[src/rtl/adc_fe_pkg.sv]
// adc_fe_pkg: config bit positions, pipeline latency and saturation helper shared by the ADC front end
package adc_fe_pkg;
  localparam int CFG_OFFSET_BIN = 0;
  localparam int CFG_DC_EN      = 1;
  localparam int CFG_DC_FREEZE  = 2;
  localparam int CFG_DC_CLR     = 3;
  localparam int CFG_HOLD_LSB   = 16;
  localparam int CFG_HOLD_MSB   = 31;
  localparam int ADC_FE_LAT     = 3;
  function automatic logic signed [31:0] saturate(input logic signed [31:0] v, input int bits);
    logic signed [31:0] hi;
    logic signed [31:0] lo;
    hi = (32'sd1 <<< (bits - 1)) - 32'sd1;
    lo = -(32'sd1 <<< (bits - 1));
    return v > hi ? hi : v < lo ? lo : v;
  endfunction
endpackage

[src/rtl/adc_dc_block.sv]
// adc_dc_block: leaky-integrator DC removal with output saturation; forms the S2 register stage
module adc_dc_block
  import adc_fe_pkg::*;
#(
  parameter int ADC_BITS = 14,
  parameter int DC_SHIFT = 12
) (
  input  logic                       adc_clk,
  input  logic                       adc_rst_n,
  input  logic signed [ADC_BITS-1:0] x,
  input  logic                       dc_en,
  input  logic                       dc_freeze,
  input  logic                       dc_clr,
  output logic signed [ADC_BITS-1:0] y,
  output logic                       sat
);
  localparam int AW = ADC_BITS + DC_SHIFT;
  logic signed [AW-1:0]       acc;
  logic signed [ADC_BITS-1:0] est;
  logic signed [ADC_BITS-1:0] y_sat;
  logic signed [ADC_BITS:0]   diff;
  logic signed [31:0]         clamped;
  always_comb begin
    est     = ADC_BITS'(acc >>> DC_SHIFT);
    diff    = (ADC_BITS+1)'(x) - (ADC_BITS+1)'(est);
    clamped = saturate(32'(diff), ADC_BITS);
    y_sat   = ADC_BITS'(clamped);
  end
  // The integrator accumulates the unsaturated difference so clipping does not bias the estimate.
  always_ff @(posedge adc_clk or negedge adc_rst_n)
    if (!adc_rst_n) begin
      acc <= '0;
      y   <= '0;
      sat <= 1'b0;
    end else begin
      y   <= dc_en ? y_sat : x;
      sat <= dc_en && (clamped != 32'(diff));
      acc <= dc_clr ? '0 : (dc_en && !dc_freeze) ? acc + AW'(diff) : acc;
    end
endmodule

[src/rtl/adc_front_end.sv]
// adc_front_end: ADC capture, format conversion, optional DC removal, peak and clip indicators.
// Define ADC_DC_BLOCK_EN to build the DC block; otherwise S2 is a plain register.
module adc_front_end
  import adc_fe_pkg::*;
#(
  parameter int ADC_BITS       = 14,
  parameter int DC_SHIFT       = 12,
  parameter int CLIP_HOLD_BITS = 16
) (
  input  logic                       adc_clk,
  input  logic                       adc_rst_n,
  input  logic [ADC_BITS-1:0]        adc_raw_in,
  input  logic                       adc_or_in,
  input  logic                       cfg_wr_A,
  input  logic [31:0]                cfg_data_A,
  input  logic                       peak_clr_A,
  output logic signed [ADC_BITS-1:0] adc_data,
  output logic                       adc_ovfl,
  output logic [ADC_BITS-2:0]        adc_peak,
  output logic                       clip_hold
);
  logic                               offset_bin;
  logic [CFG_HOLD_MSB-CFG_HOLD_LSB:0] hold_len;
  logic signed [ADC_BITS-1:0]         s1_x;
  logic signed [ADC_BITS-1:0]         s2_y;
  logic                               s1_or;
  logic                               s2_or;
  logic                               s2_sat;
  logic [CLIP_HOLD_BITS-1:0]          clip_cnt;
  logic [ADC_BITS-1:0]                neg;
  logic [ADC_BITS-2:0]                mag;
  // Negating the most-negative code wraps back to itself; clamp that case to full scale.
  always_comb begin
    neg = -adc_data;
    mag = adc_data[ADC_BITS-1] ? (neg[ADC_BITS-1] ? '1 : neg[ADC_BITS-2:0]) : adc_data[ADC_BITS-2:0];
  end
  always_ff @(posedge adc_clk or negedge adc_rst_n)
    if (!adc_rst_n) begin
      offset_bin <= 1'b0;
      hold_len   <= '0;
      s1_x       <= '0;
      s1_or      <= 1'b0;
      s2_or      <= 1'b0;
      adc_data   <= '0;
      adc_ovfl   <= 1'b0;
      adc_peak   <= '0;
      clip_cnt   <= '0;
      clip_hold  <= 1'b0;
    end else begin
      if (cfg_wr_A) begin
        offset_bin <= cfg_data_A[CFG_OFFSET_BIN];
        hold_len   <= cfg_data_A[CFG_HOLD_MSB:CFG_HOLD_LSB];
      end
      s1_x      <= adc_raw_in ^ {offset_bin, {(ADC_BITS-1){1'b0}}};
      s1_or     <= adc_or_in;
      s2_or     <= s1_or;
      adc_data  <= s2_y;
      adc_ovfl  <= s2_or | s2_sat;
      adc_peak  <= (peak_clr_A || mag > adc_peak) ? mag : adc_peak;
      clip_cnt  <= adc_ovfl ? CLIP_HOLD_BITS'(hold_len) : clip_cnt != '0 ? clip_cnt - CLIP_HOLD_BITS'(1) : clip_cnt;
      clip_hold <= adc_ovfl || clip_cnt != '0;
    end
`ifdef ADC_DC_BLOCK_EN
  logic dc_en;
  logic dc_freeze;
  logic unused_cfg;
  assign unused_cfg = ^cfg_data_A[CFG_HOLD_LSB-1:CFG_DC_CLR+1];
  always_ff @(posedge adc_clk or negedge adc_rst_n)
    if (!adc_rst_n) begin
      dc_en     <= 1'b0;
      dc_freeze <= 1'b0;
    end else if (cfg_wr_A) begin
      dc_en     <= cfg_data_A[CFG_DC_EN];
      dc_freeze <= cfg_data_A[CFG_DC_FREEZE];
    end
  adc_dc_block #(.ADC_BITS(ADC_BITS), .DC_SHIFT(DC_SHIFT)) u_dc_block (
    .adc_clk,
    .adc_rst_n,
    .x(s1_x),
    .dc_en,
    .dc_freeze,
    .dc_clr(cfg_wr_A & cfg_data_A[CFG_DC_CLR]),
    .y(s2_y),
    .sat(s2_sat)
  );
`else
  localparam int unused_dc_shift = DC_SHIFT;
  logic unused_cfg;
  assign unused_cfg = ^cfg_data_A[CFG_HOLD_LSB-1:CFG_OFFSET_BIN+1];
  assign s2_sat = 1'b0;
  always_ff @(posedge adc_clk or negedge adc_rst_n)
    if (!adc_rst_n) s2_y <= '0;
    else s2_y <= s1_x;
`endif
endmodule

[config.mk]
export PLATFORM = asap7
export DESIGN_NAME = adc_front_end
export DESIGN_NICKNAME = d
export VERILOG_FILES = /design/src/rtl/adc_fe_pkg.sv /design/src/rtl/adc_dc_block.sv /design/src/rtl/adc_front_end.sv
export SDC_FILE = /design/constraint.sdc
export NUM_CORES = 1
export LEC_CHECK = 0
export ABC_AREA = 1
export ABC_CLOCK_PERIOD_IN_PS = 470
export BUFFER_PORTS_ARGS = -buffer_cell BUFx2_ASAP7_75t_R
export CAP_MARGIN = 0
export CORE_ASPECT_RATIO = 0.6
export CORE_MARGIN = 1
export CORE_UTILIZATION = 38
export CORNER = TC
export CTS_CLUSTER_DIAMETER = 10
export DETAILED_ROUTE_END_ITERATION = 6
export PLACE_DENSITY = 0.57
export SLEW_MARGIN = 20
export SYNTH_ARGS = -nofsm -noshare
export SYNTH_HDL_FRONTEND = slang
export SYNTH_SLANG_ARGS = --single-unit
[constraint.sdc]
# times in ps, capacitances in fF
create_clock -name adc_clk -period 470 [get_ports adc_clk]
set_input_delay 47 -clock adc_clk [delete_from_list [all_inputs] [get_ports adc_clk]]
set_output_delay 47 -clock adc_clk [all_outputs]
set_load 0.5 [all_outputs]
# == Word-level counts from Yosys, hierarchy flattened ==
# Cells that the tools add are included.
# op_classes
mux,4
n_addsub,2
n_bitwise,1
magnitude_cmp,1
n_reduce_logical,4
# op_table
cell,n
$mux W16,2
$mux W13,2
$reduce_bool A16 Y1,1
$sub A16 B1 Y16 const B,1
$neg A14 Y14,1
$xor A14 B14 Y14,1
$gt A13 B13 Y1,1
$logic_or A1 B1 Y1,2
$reduce_bool A2 Y1,1
# totals
wordCells,23
regBits,92
output_inout_bits,29

# == Longest topological paths before layout ==
# Gate-level depths: netlist of run 1.
# depth
ltp_word,5
depth_mapped,19
ltp_nobuf,17

# == Worst setup path after synthesis of run 1 ==
# OpenSTA, ideal clock, no wires.
# synth_path
path_type,register to register
from,reg adc_data[4]
to,reg adc_peak[2]
path_slack_ps,36.3
synth_period_minus_slack_ps,433.7
t_arrival_ps,411.7
path_buffers,1
stages_incl_launch_ff,15
required_time_ps,448.0
setup_time_ps,22.0
path_cell_list,DFFASRHQNx1 NAND2x1 NOR2x1 NAND3x2 NOR2x2 NOR2x1 NAND3x1 NAND3x1 NOR2x1 NAND3x1 INVx2 AOI21x1 BUFx6f OAI21x1 NAND2x2
# synth_via
elab_chain_len,5
# synth_rtl
item,line,text
from (decl),adc_front_end.sv:17,"output logic signed [ADC_BITS-1:0] adc_data,"
from (signal assigned),adc_front_end.sv:57,adc_data <= s2_y;
$neg A14 Y14,adc_front_end.sv:34,neg = -adc_data;
$mux W13,adc_front_end.sv:35,mag = adc_data[ADC_BITS-1] ? (neg[ADC_BITS-1] ? '1 : neg[ADC_BITS-2:0]) : adc_data[ADC_BITS-2:0];
$mux W13 (*),adc_front_end.sv:35,
$gt A13 B13 Y1,adc_front_end.sv:59,adc_peak <= (peak_clr_A || mag > adc_peak) ? mag : adc_peak;
$logic_or A1 B1 Y1,adc_front_end.sv:59,
to (signal assigned),adc_front_end.sv:59,
to (decl),adc_front_end.sv:19,"output logic [ADC_BITS-2:0] adc_peak,"
# Mark *: on every way between the ends. The rest lies on a longest branch, timed or not.
# A chain may end at the register's enable or synchronous reset.

# == Final worst setup path of run 1 ==
# layout_path
from,reg adc_data[5]
to,reg adc_peak[11]
# The elaborated chain is that of the path after synthesis.

==> impl_metrics.yaml, run 1 <==
status:
  outcome: "finished clean"
yosys:
  synth.avg_cell_area_sq_um: 0.150
  yosys_warnings: 1
  yosysUniqueCellTypes: 37
  syn_inst: 493
  synth_async_sr_flop_share_pct: 100
  synthFlopType: "DFFASRHQNx1"
  ys_seq_area_share_pct: 47.0
  ys_ff_latch: 92
  syn_area_sq_um: 74.2
routing:
  drt-initial-drc-count: 89
  highest_layer: "M5"
  wl_per_cell_um: 1.67
  m3_length_um: 578
  dr.pass1.iters: 2
  vias_per_cell: 5.88
  ant_nets: 0
  route.m4.wl_um: 105
  via_count: 4626
  wl_m2_um: 602
  drc: 0
  wl_mm: 1.32
sta:
  worst_pin_slew_ps: 226
  layout_min_cycle_time_ps: 452
  fmax_mhz: 2210
  max-slew-margin-rel_pct: 29.3
  worst_hold_slack_ps: 2.08
  drv_slew: 0
  fin_crit_sh_pct: 96.2
  setup_viol: 0
  finalSetupTns_ps: 0
  clock_skew_ps: 5.84
  rsz0062_at_grt: "false"
  hold_violations: 0
floorplan:
  die_x_um: 20.0
  dieArea_sq_um: 257
  fp-row-count: 39
  start_util_pct: 39.2
  io_pins: 80
  die_h_um: 12.8
  core_area_sq_um: 189
setup_path:
  crit_type: "reg2reg"
  end_kind: "register"
  rrSetupSlack_ps: 18
  reg2regPathDepth: 16
  crit_family: "simple AND/OR/NAND/NOR gates"
  crit_slowest_cell: "DFFASRHQNx1"
  critPathLaunchType: "register"
  slowest_delay_ps: 68
  cp_num_buf_inv: 2
  critPathArrivalTime_ps: 501
  worstPathCellList: "NAND2x1 > NOR2x1 > NAND2x1 > NOR2x1 > NAND2x2 > NAND2x2 > NOR3x1 > NOR2x1 > NAND2x2 > NOR2x2 > NAND3x1 > INVx2 > AOI21x1 > BUFx3 > OAI21x1 > NAND2x2"
  path_max_fanout: 8
  r2r-end: "adc_peak[11]"
  rr_startpoint: "adc_data[5]"
  crit_top_cell: "NAND2x2"
  required_ps: 519
global_routing:
  grt_max_degree: 67
  grt.total_usage_pct: 6.68
  grt_pass1_vias: 4423
  overflow: 0
  grt_pass1_wl_mm: 2.18
power_and_ir_drop:
  power.density_nw_per_um2: 7620
  p_leak_nw: 54.9
  peakVddDrop_v: 0.00240
cells_and_area:
  mostFrequentLayoutCell: "BUFx2"
  layout_common_cells: "109 x BUFx2, 92 x DFFASRHQNx1, 92 x TIEHIx1, 75 x INVx1, 57 x OAI21x1"
  final_util_pct: 48.0
  final_area_sq_um: 90.9
  nFillCells: 987
  register_area_sq_um: 34.9
  multi_input_area_sq_um: 33.3
  n_antenna_cell: 0
  fin_nets: 755
  area_delta_synth_final_pct: 22.5
  layout-drive-gt1-share_pct: 32.3
clocking:
  cts_buffers: 9
  clock_latency_ps: 68
  path_clk_slew_ps: 33
  clockBufferDepth: 2
  tritoncts: "done"
  numClockSinks: 92
  cts_htree_levels: 3
  root_buffer: "BUFx4"
placed_design:
  globalplace.congestion: 0.554
  io_buffers: 64
  dp_hpwl_mm: 1.02
  placed_cell_area_sq_um: 84.4
min_path:
  hp-class: "in2async"
job:
  maxCapViolations: 0
==> Yosys cell counts (2+ instances only) <==
master,count,area [sq um]
DFFASRHQNx1,92,34.9
INVx1,75,3.28
OAI21x1,57,6.65
NOR2x1,50,4.37
NAND2x1,40,3.50
AO21x1,24,2.10
AOI21x1,20,2.33
OR2x2,18,1.57
NAND3x1,17,2.73
AND2x2,16,1.40
NAND2x2,16,2.33
INVx2,10,0.583
BUFx2,9,0.656
NAND3x2,6,1.75
NOR2x2,6,0.875
XOR2x2,6,0.962
NOR3x1,5,0.802
AND3x1,2,0.175
BUFx12f,2,0.525
BUFx6f,2,0.292
OA21x2,2,0.204
OR3x1,2,0.175
XNOR2x2,2,0.321
==> worst reg2reg max path, delay by kind of cell, from the launching register on <==
family / cells / stage delay (ps)
and+or+nand+nor: 12 / 286
buffers and inverters: 2 / 43
DFF: 1 / 68
AOI/OAI and AO/OA: 2 / 37
==> worst max path at each step <==
stage	to	slack (ps)	cells past startpoint	startpoint
global placement	adc_peak[7]	18	16	adc_data[5]
detailed placement	adc_peak[11]	11	16	adc_data[5]
finish	adc_peak[11]	18	16	adc_data[5]
CTS	adc_peak[11]	6	16	adc_data[5]
global route	adc_peak[11]	3	16	adc_data[5]
floorplan	adc_peak[2]	36	14	adc_data[4]
==> stage by stage <==
stage | setup slack, ps | std cells | power (mW)
5_1_grt | 2.67 | 787 | 0.724
3_5_place_dp | 11.3 | 723 | 0.548
6_report | 17.8 | 787 | 0.693
3_3_place_gp | 17.6 | 723 | 0.544
4_1_cts | 6.09 | 785 | 0.698
2_1_floorplan | 36.3 | 584 | 0.498
==> sequential cells by signal, indices dropped and copies added, names as in the netlist <==
name / count
s2_or: 1
clip_cnt: 16
adc_ovfl: 1
s1_x: 14
s1_or: 1
adc_peak: 13
clip_hold: 1
hold_len: 16
offset_bin: 1
s2_y: 14
adc_data: 14
==> logic make-up (layout without fill, tap and decap cells) <==
group / after synthesis / after routing / share of synthesized area [%]
AOI/OAI and AO/OA: 105 / 105 / 15.6
xor gates and xnor gates: 8 / 8 / 1.73
adders and majority gates: 1 / 1 / 0.177
buffers and inverters: 104 / 229 / 8.22
DFF: 92 / 92 / 47.0
other: 1 / 92 / 0.0590
and+or+nand+nor: 182 / 182 / 27.2
==> power by group <==
part | total, mW | switching [mW] | internal (mW)
clock network | 0.146 | 0.0988 | 0.0475
registers | 0.248 | 0.0245 | 0.224
logic | 0.298 | 0.183 | 0.116
total | 0.693 | 0.306 | 0.387
==> layer usage <==
layer	up-vias	global-route usage, %
M1	1848	-
M2	2547	17.3
M3	188	11.6
M4	43	2.56
M5	0	1.50
M6	0	0
M7	-	0
==> layout make-up <==
type,count,share of cell area [%]
Sequential cell,92,38.4
Multi-Input combinational cell,296,36.6
Timing Repair Buffer,125,10.4
Inverter,88,4.64
Tie cell,92,4.43
Tap cell,78,2.50
Clock inverter,7,2.05
Clock buffer,9,1.01
==> repair_timing <==
item,4_1_cts,5_1_grt
hold buffers,46,0
endpoints found under the setup margin,0,18
setup buffers,0,2
gates resized for setup,0,1
endpoints found under the hold margin,32,0
(Power assumes the default switching activity.)
==> run 2: changes to the inputs <==
--- a/config.mk
+++ b/config.mk
@@ -7,7 +7,6 @@
 export LEC_CHECK = 0
 export ABC_AREA = 1
 export ABC_CLOCK_PERIOD_IN_PS = 470
-export BUFFER_PORTS_ARGS = -buffer_cell BUFx2_ASAP7_75t_R
 export CAP_MARGIN = 0
 export CORE_ASPECT_RATIO = 0.6
 export CORE_MARGIN = 1
@@ -15,7 +14,8 @@
 export CORNER = TC
 export CTS_CLUSTER_DIAMETER = 10
 export DETAILED_ROUTE_END_ITERATION = 6
-export PLACE_DENSITY = 0.57
+export DONT_BUFFER_PORTS = 1
+export PLACE_DENSITY = 0.54
 export SLEW_MARGIN = 20
 export SYNTH_ARGS = -nofsm -noshare
 export SYNTH_HDL_FRONTEND = slang
==> run 2 against run 1 <==
Against the previous run: combinational power down 5%; largest power group unchanged; die area stayed put; maximum frequency up 1.1%; sequential cell count unchanged; clock skew about the same; clock-buffer cell count is the same.
==> impl_metrics.yaml, run 2 (synthesized netlist as in run 1, its figures left out) <==
status:
  outcome: "finished clean"
clocking:
  cts_buffers: 9
  clock_latency_ps: 68
  clockBufferDepth: 2
  cts_htree_levels: 3
  numClockSinks: 92
  path_clk_slew_ps: 33
  root_buffer: "BUFx4"
  tritoncts: "done"
routing:
  wl_per_cell_um: 1.79
  drc: 0
  wl_mm: 1.37
  ant_nets: 0
  dr.pass1.iters: 3
  drt-initial-drc-count: 70
  vias_per_cell: 6.04
  via_count: 4635
floorplan:
  die_x_um: 20.0
  die_h_um: 12.8
  dieArea_sq_um: 257
  fp-row-count: 39
  io_pins: 80
  start_util_pct: 39.2
  core_area_sq_um: 189
sta:
  max-slew-margin-rel_pct: 45.9
  worst_hold_slack_ps: 7.51
  finalSetupTns_ps: 0
  drv_slew: 0
  worst_pin_slew_ps: 173
  rsz0062_at_grt: "false"
  fin_crit_sh_pct: 95.2
  setup_viol: 0
  fmax_mhz: 2240
  layout_min_cycle_time_ps: 447
  hold_violations: 0
  clock_skew_ps: 5.87
setup_path:
  crit_cells: 17
  required_ps: 519
  crit_top_cell: "NAND2x2"
  path_max_fanout: 13
  crit_slowest_cell: "DFFASRHQNx1"
  reg2regPathDepth: 17
  crit_family: "simple AND/OR/NAND/NOR gates"
  crit_start: "adc_data[13]"
  critPathArrivalTime_ps: 497
  end_kind: "register"
  critPathLaunchType: "register"
  rr_startpoint: "adc_data[13]"
  rrSetupSlack_ps: 23
  crit_type: "reg2reg"
  r2r-end: "adc_peak[11]"
  slowest_delay_ps: 93
  cp_num_buf_inv: 5
  worstPathCellList: "INVx11 > NAND2x2 > INVx4 > NAND3x2 > INVx3 > NAND2x2 > NAND2x2 > NOR2x1 > NOR2x1 > NAND2x1 > NOR2x1 > NAND3x1 > INVx2 > AOI21x1 > BUFx6f > OAI21x1 > NAND2x2"
  endpoint: "adc_peak[11]"
power_and_ir_drop:
  p_leak_nw: 54.2
  power.density_nw_per_um2: 7590
  switching_share_pct: 44.5
  power.switching_mw: 0.302
  comb_power_share_pct: 41.9
  intPower_mw: 0.376
  seq_power_share_pct: 36.8
  peakVddDrop_v: 0.00211
  p_clk_share_pct: 21.3
global_routing:
  overflow: 0
  grt.total_usage_pct: 6.81
  grt_pass1_wl_mm: 2.19
  grt_max_degree: 93
  grt_pass1_vias: 4119
cells_and_area:
  nFillCells: 959
  register_area_sq_um: 34.9
  fin_nets: 735
  layout_common_cells: "92 x DFFASRHQNx1, 92 x TIEHIx1, 86 x BUFx2, 75 x INVx1, 57 x OAI21x1"
  top_regs: "clip_cnt: 16 flops, hold_len: 16 flops"
  area_delta_synth_final_pct: 20.4
  layout-drive-gt1-share_pct: 30.5
  n_antenna_cell: 0
  multi_input_area_sq_um: 33.2
placed_design:
  io_buffers: 0
  globalplace.congestion: 0.542
  dp_hpwl_um: 973
min_path:
  hp-class: "in2reg"
job:
  maxCapViolations: 0
-- run 2: cell types whose count changed in the layout (fill, tap and decap cells not counted), sizes merged --
cell     previous run  this run
BUF               134       114
CKINVDC             5         4
INV                90        91
-- run 2: area by class of cell --
cell class	instances	area share, %
clock buffers	9	1.03
clock inverters	7	1.84
inverters	88	4.72
multi-input cells	296	37.2
flip-flops and latches	92	39.0
well taps	78	2.55
tie cells	92	4.51
repair buffers	105	9.11
-- run 2: routing by layer --
metal / GRT usage [%] / vias up / routed length [um]
M1: - / 1807 / -
M2: 19.1 / 2585 / 678
M3: 10.3 / 202 / 532
M4: 2.77 / 41 / 123
M5: 1.71 / 0 / 38
M6: 0 / 0 / 0
M7: 0 / - / 0
-- run 2: power by group through the flow --
stage               sequential (mW)  clock, mW  combinational, mW
finish                        0.250      0.145              0.284
global route                  0.252      0.154              0.300
global placement              0.256          0              0.261
CTS                           0.250      0.148              0.284
floorplan                     0.252          0              0.247
detailed placement            0.256          0              0.263
-- run 2: timing repair --
item | CTS | global route
hold endpoints to repair | 137 | 13
hold buffers | 85 | 2
endpoints found under the setup margin | 0 | 13
setup buffers | 0 | 11
-- run 2: how the worst min path moves through the flow --
stage | slack (ps) | from | endpoint | cells after the start
5_1_grt | 2 | adc_raw_in[4] | s1_x[4] | 3
3_3_place_gp | 28 | adc_rst_n | s1_x[7] | 0
2_1_floorplan | 26 | adc_rst_n | adc_data[0] | 0
4_1_cts | 0.06 | cfg_wr_A | hold_len[0] | 3
6_report | 8 | adc_raw_in[6] | s1_x[6] | 3
3_5_place_dp | 28 | adc_rst_n | s1_x[7] | 0
-- run 2: worst register-to-register path, stage delays in order (launching register included) --
cell and delay (ps):
DFFASRHQNx1 93, INVx11 20, NAND2x2 21, INVx4 11, NAND3x2 28, INVx3 14
NAND2x2 29, NAND2x2 18, NOR2x1 17, NOR2x1 16, NAND2x1 21, NOR2x1 24
NAND3x1 28, INVx2 11, AOI21x1 15, BUFx6f 28, OAI21x1 21, NAND2x2 16
-- run 2: metrics by stage --
step                power (mW)  util (%)  cell area [sq um]  worst slack, ps  cells
finish                   0.678      47.2               89.3             22.7    767
global route             0.707      47.2               89.3             1.19    767
CTS                      0.682      46.6               88.2             11.6    754
detailed placement       0.519      41.9               79.3             18.9    653
global placement         0.516      41.9               79.3             20.1    653
floorplan                0.498         -               78.2             36.3    584
==> run 3: changes to the inputs <==
--- a/config.mk
+++ b/config.mk
@@ -16,6 +16,7 @@
 export DETAILED_ROUTE_END_ITERATION = 6
 export DONT_BUFFER_PORTS = 1
 export PLACE_DENSITY = 0.54
+export RECOVER_POWER = 100
 export SLEW_MARGIN = 20
 export SYNTH_ARGS = -nofsm -noshare
 export SYNTH_HDL_FRONTEND = slang
==> run 3 against run 2 <==
Against the previous run: the run now ends with max-slew violations unresolved; maximum frequency grew 0.18%; sequential power hardly changed; clock-buffer cell count unchanged; die area is the same; wire length rose by 0.29%; worst setup slack improved by 0.82 ps; clock skew about the same; clock power barely moved; global-route usage did not move; sequential share of layout area grew 0.096 points; critical endpoint is now adc_peak[2]; largest power group unchanged; highest routed layer unchanged.
==> impl_metrics.yaml, run 3 (synthesized netlist as in run 1, its figures left out) <==
status:
  outcome: "complete, but fails checks"
  violations: "max-slew violations"
cells_and_area:
  n_antenna_cell: 0
  area_delta_synth_final_pct: 20.1
  fin_nets: 735
  final_area_sq_um: 89.1
  top_regs: "clip_cnt: 16 flops, hold_len: 16 flops"
  layout_common_cells: "92 x DFFASRHQNx1, 92 x TIEHIx1, 88 x BUFx2, 82 x INVx1, 57 x OAI21x1"
  layout-drive-gt1-share_pct: 29.5
sta:
  rsz0062_at_grt: "false"
  finalSetupTns_ps: 0
  max-slew-margin-rel_pct: -25.8
  fmax_mhz: 2240
  clock_skew_ps: 5.91
  worst_pin_slew_ps: 403
  fin_crit_sh_pct: 95.0
  hold_violations: 0
  layout_min_cycle_time_ps: 446
  drv_slew: 93
  setup_viol: 0
global_routing:
  grt_pass1_vias: 4119
  grt_pass1_wl_mm: 2.19
  grt.total_usage_pct: 6.81
  overflow: 0
  grt_max_degree: 93
floorplan:
  core_area_sq_um: 189
  fp-row-count: 39
  die_h_um: 12.8
  start_util_pct: 39.2
  dieArea_sq_um: 257
  die_x_um: 20.0
  io_pins: 80
routing:
  ant_nets: 0
  dr.pass1.iters: 3
  drc: 0
  vias_per_cell: 6.05
  via_count: 4638
  wl_mm: 1.38
  drt-initial-drc-count: 99
  wl_per_cell_um: 1.80
power_and_ir_drop:
  p_leak_nw: 53.8
  peakVddDrop_v: 0.00211
  p_total_mw: 0.676
  power.density_nw_per_um2: 7590
setup_path:
  worstPathCellList: "INVx11 > NAND2x2 > INVx4 > NAND3x2 > INVx3 > NAND2x2 > NAND2x2 > NOR2x1 > NOR2x1 > NAND2x1 > NOR2x1 > NAND3x1 > INVx2 > AOI21x1 > BUFx6f > OAI21x1 > NAND2x2"
  critPathLaunchType: "register"
  end_kind: "register"
  crit_type: "reg2reg"
  crit_family: "simple AND/OR/NAND/NOR gates"
  crit_top_cell: "NAND2x2"
  path_max_fanout: 13
  cp_num_buf_inv: 5
  critPathArrivalTime_ps: 496
  crit_slowest_cell: "DFFASRHQNx1"
  required_ps: 519
  slowest_delay_ps: 93
clocking:
  cts_htree_levels: 3
  clock_latency_ps: 68
  cts_buffers: 9
  root_buffer: "BUFx4"
  numClockSinks: 92
  clockBufferDepth: 2
  path_clk_slew_ps: 33
  tritoncts: "done"
placed_design:
  io_buffers: 0
  dp_hpwl_um: 973
  placed_cell_area_sq_um: 79.3
  globalplace.congestion: 0.542
min_path:
  hp-class: "in2reg"
job:
  maxCapViolations: 0
==> run 3: cell count changes in the layout (fill, tap and decap cells not counted) <==
cell   change
INVx1      +7
BUFx2      +2
BUFx3      -1
INVx2      -7
BUFx8      -1
==> run 3: report_power, final <==
| part | switching [mW] | internal, mW |
|---|---|---|
| registers | 0.0241 | 0.224 |
| logic | 0.179 | 0.104 |
| clock network | 0.0973 | 0.0472 |
==> run 3: worst paths after layout <==
kind,slack [ps],cells after the start,start,end
worst min-delay path,7,3,adc_raw_in[6],s1_x[6]
max in group asynchronous,299,3,adc_rst_n,hold_len[5]
worst max-delay path,24,17,adc_data[13],adc_peak[2]
worst min register to register,39,1,s1_x[13],s2_y[13]
worst max register to register,24,17,adc_data[13],adc_peak[2]
min in group asynchronous,97,3,adc_rst_n,s1_x[7]
==> run 3: cell type report <==
class,instances,area (sq um)
well taps,78,2.27
fillers,963,100
multi-input cells,296,33.2
tie cells,92,4.02
repair buffers,105,8.02
inverters,88,4.11
clock buffers,9,0.919
clock inverters,7,1.65
flip-flops and latches,92,34.9
==> run 3: metal layers <==
metal,routed length (um),vias up,track usage [%]
M4,128,41,2.77
M3,536,198,10.3
M7,0,-,0
M5,39,0,1.71
M1,-,1807,-
M6,0,0,0
M2,673,2592,19.1
==> run 3: repair_timing <==
item,4_1_cts,5_1_grt
setup buffers,0,11
hold endpoints to repair,137,13
hold buffers,85,2
setup endpoints to repair,0,13
==> run 3: metrics by stage <==
stage / worst slack [ps] / std cells / hold slack, ps / util [%]
floorplan: 36.3 / 584 / 25.8 / -
global placement: 20.1 / 653 / 27.6 / 41.9
detailed placement: 18.9 / 653 / 28.0 / 41.9
CTS: 11.6 / 754 / 0.0566 / 46.6
global route: 1.38 / 767 / 1.98 / 47.1
finish: 23.5 / 767 / 7.17 / 47.1
==> run 3: tightest hold or removal path: cells and delay by family <==
family | cells | cell delay, ps
buffers and inverters | 3 | 49
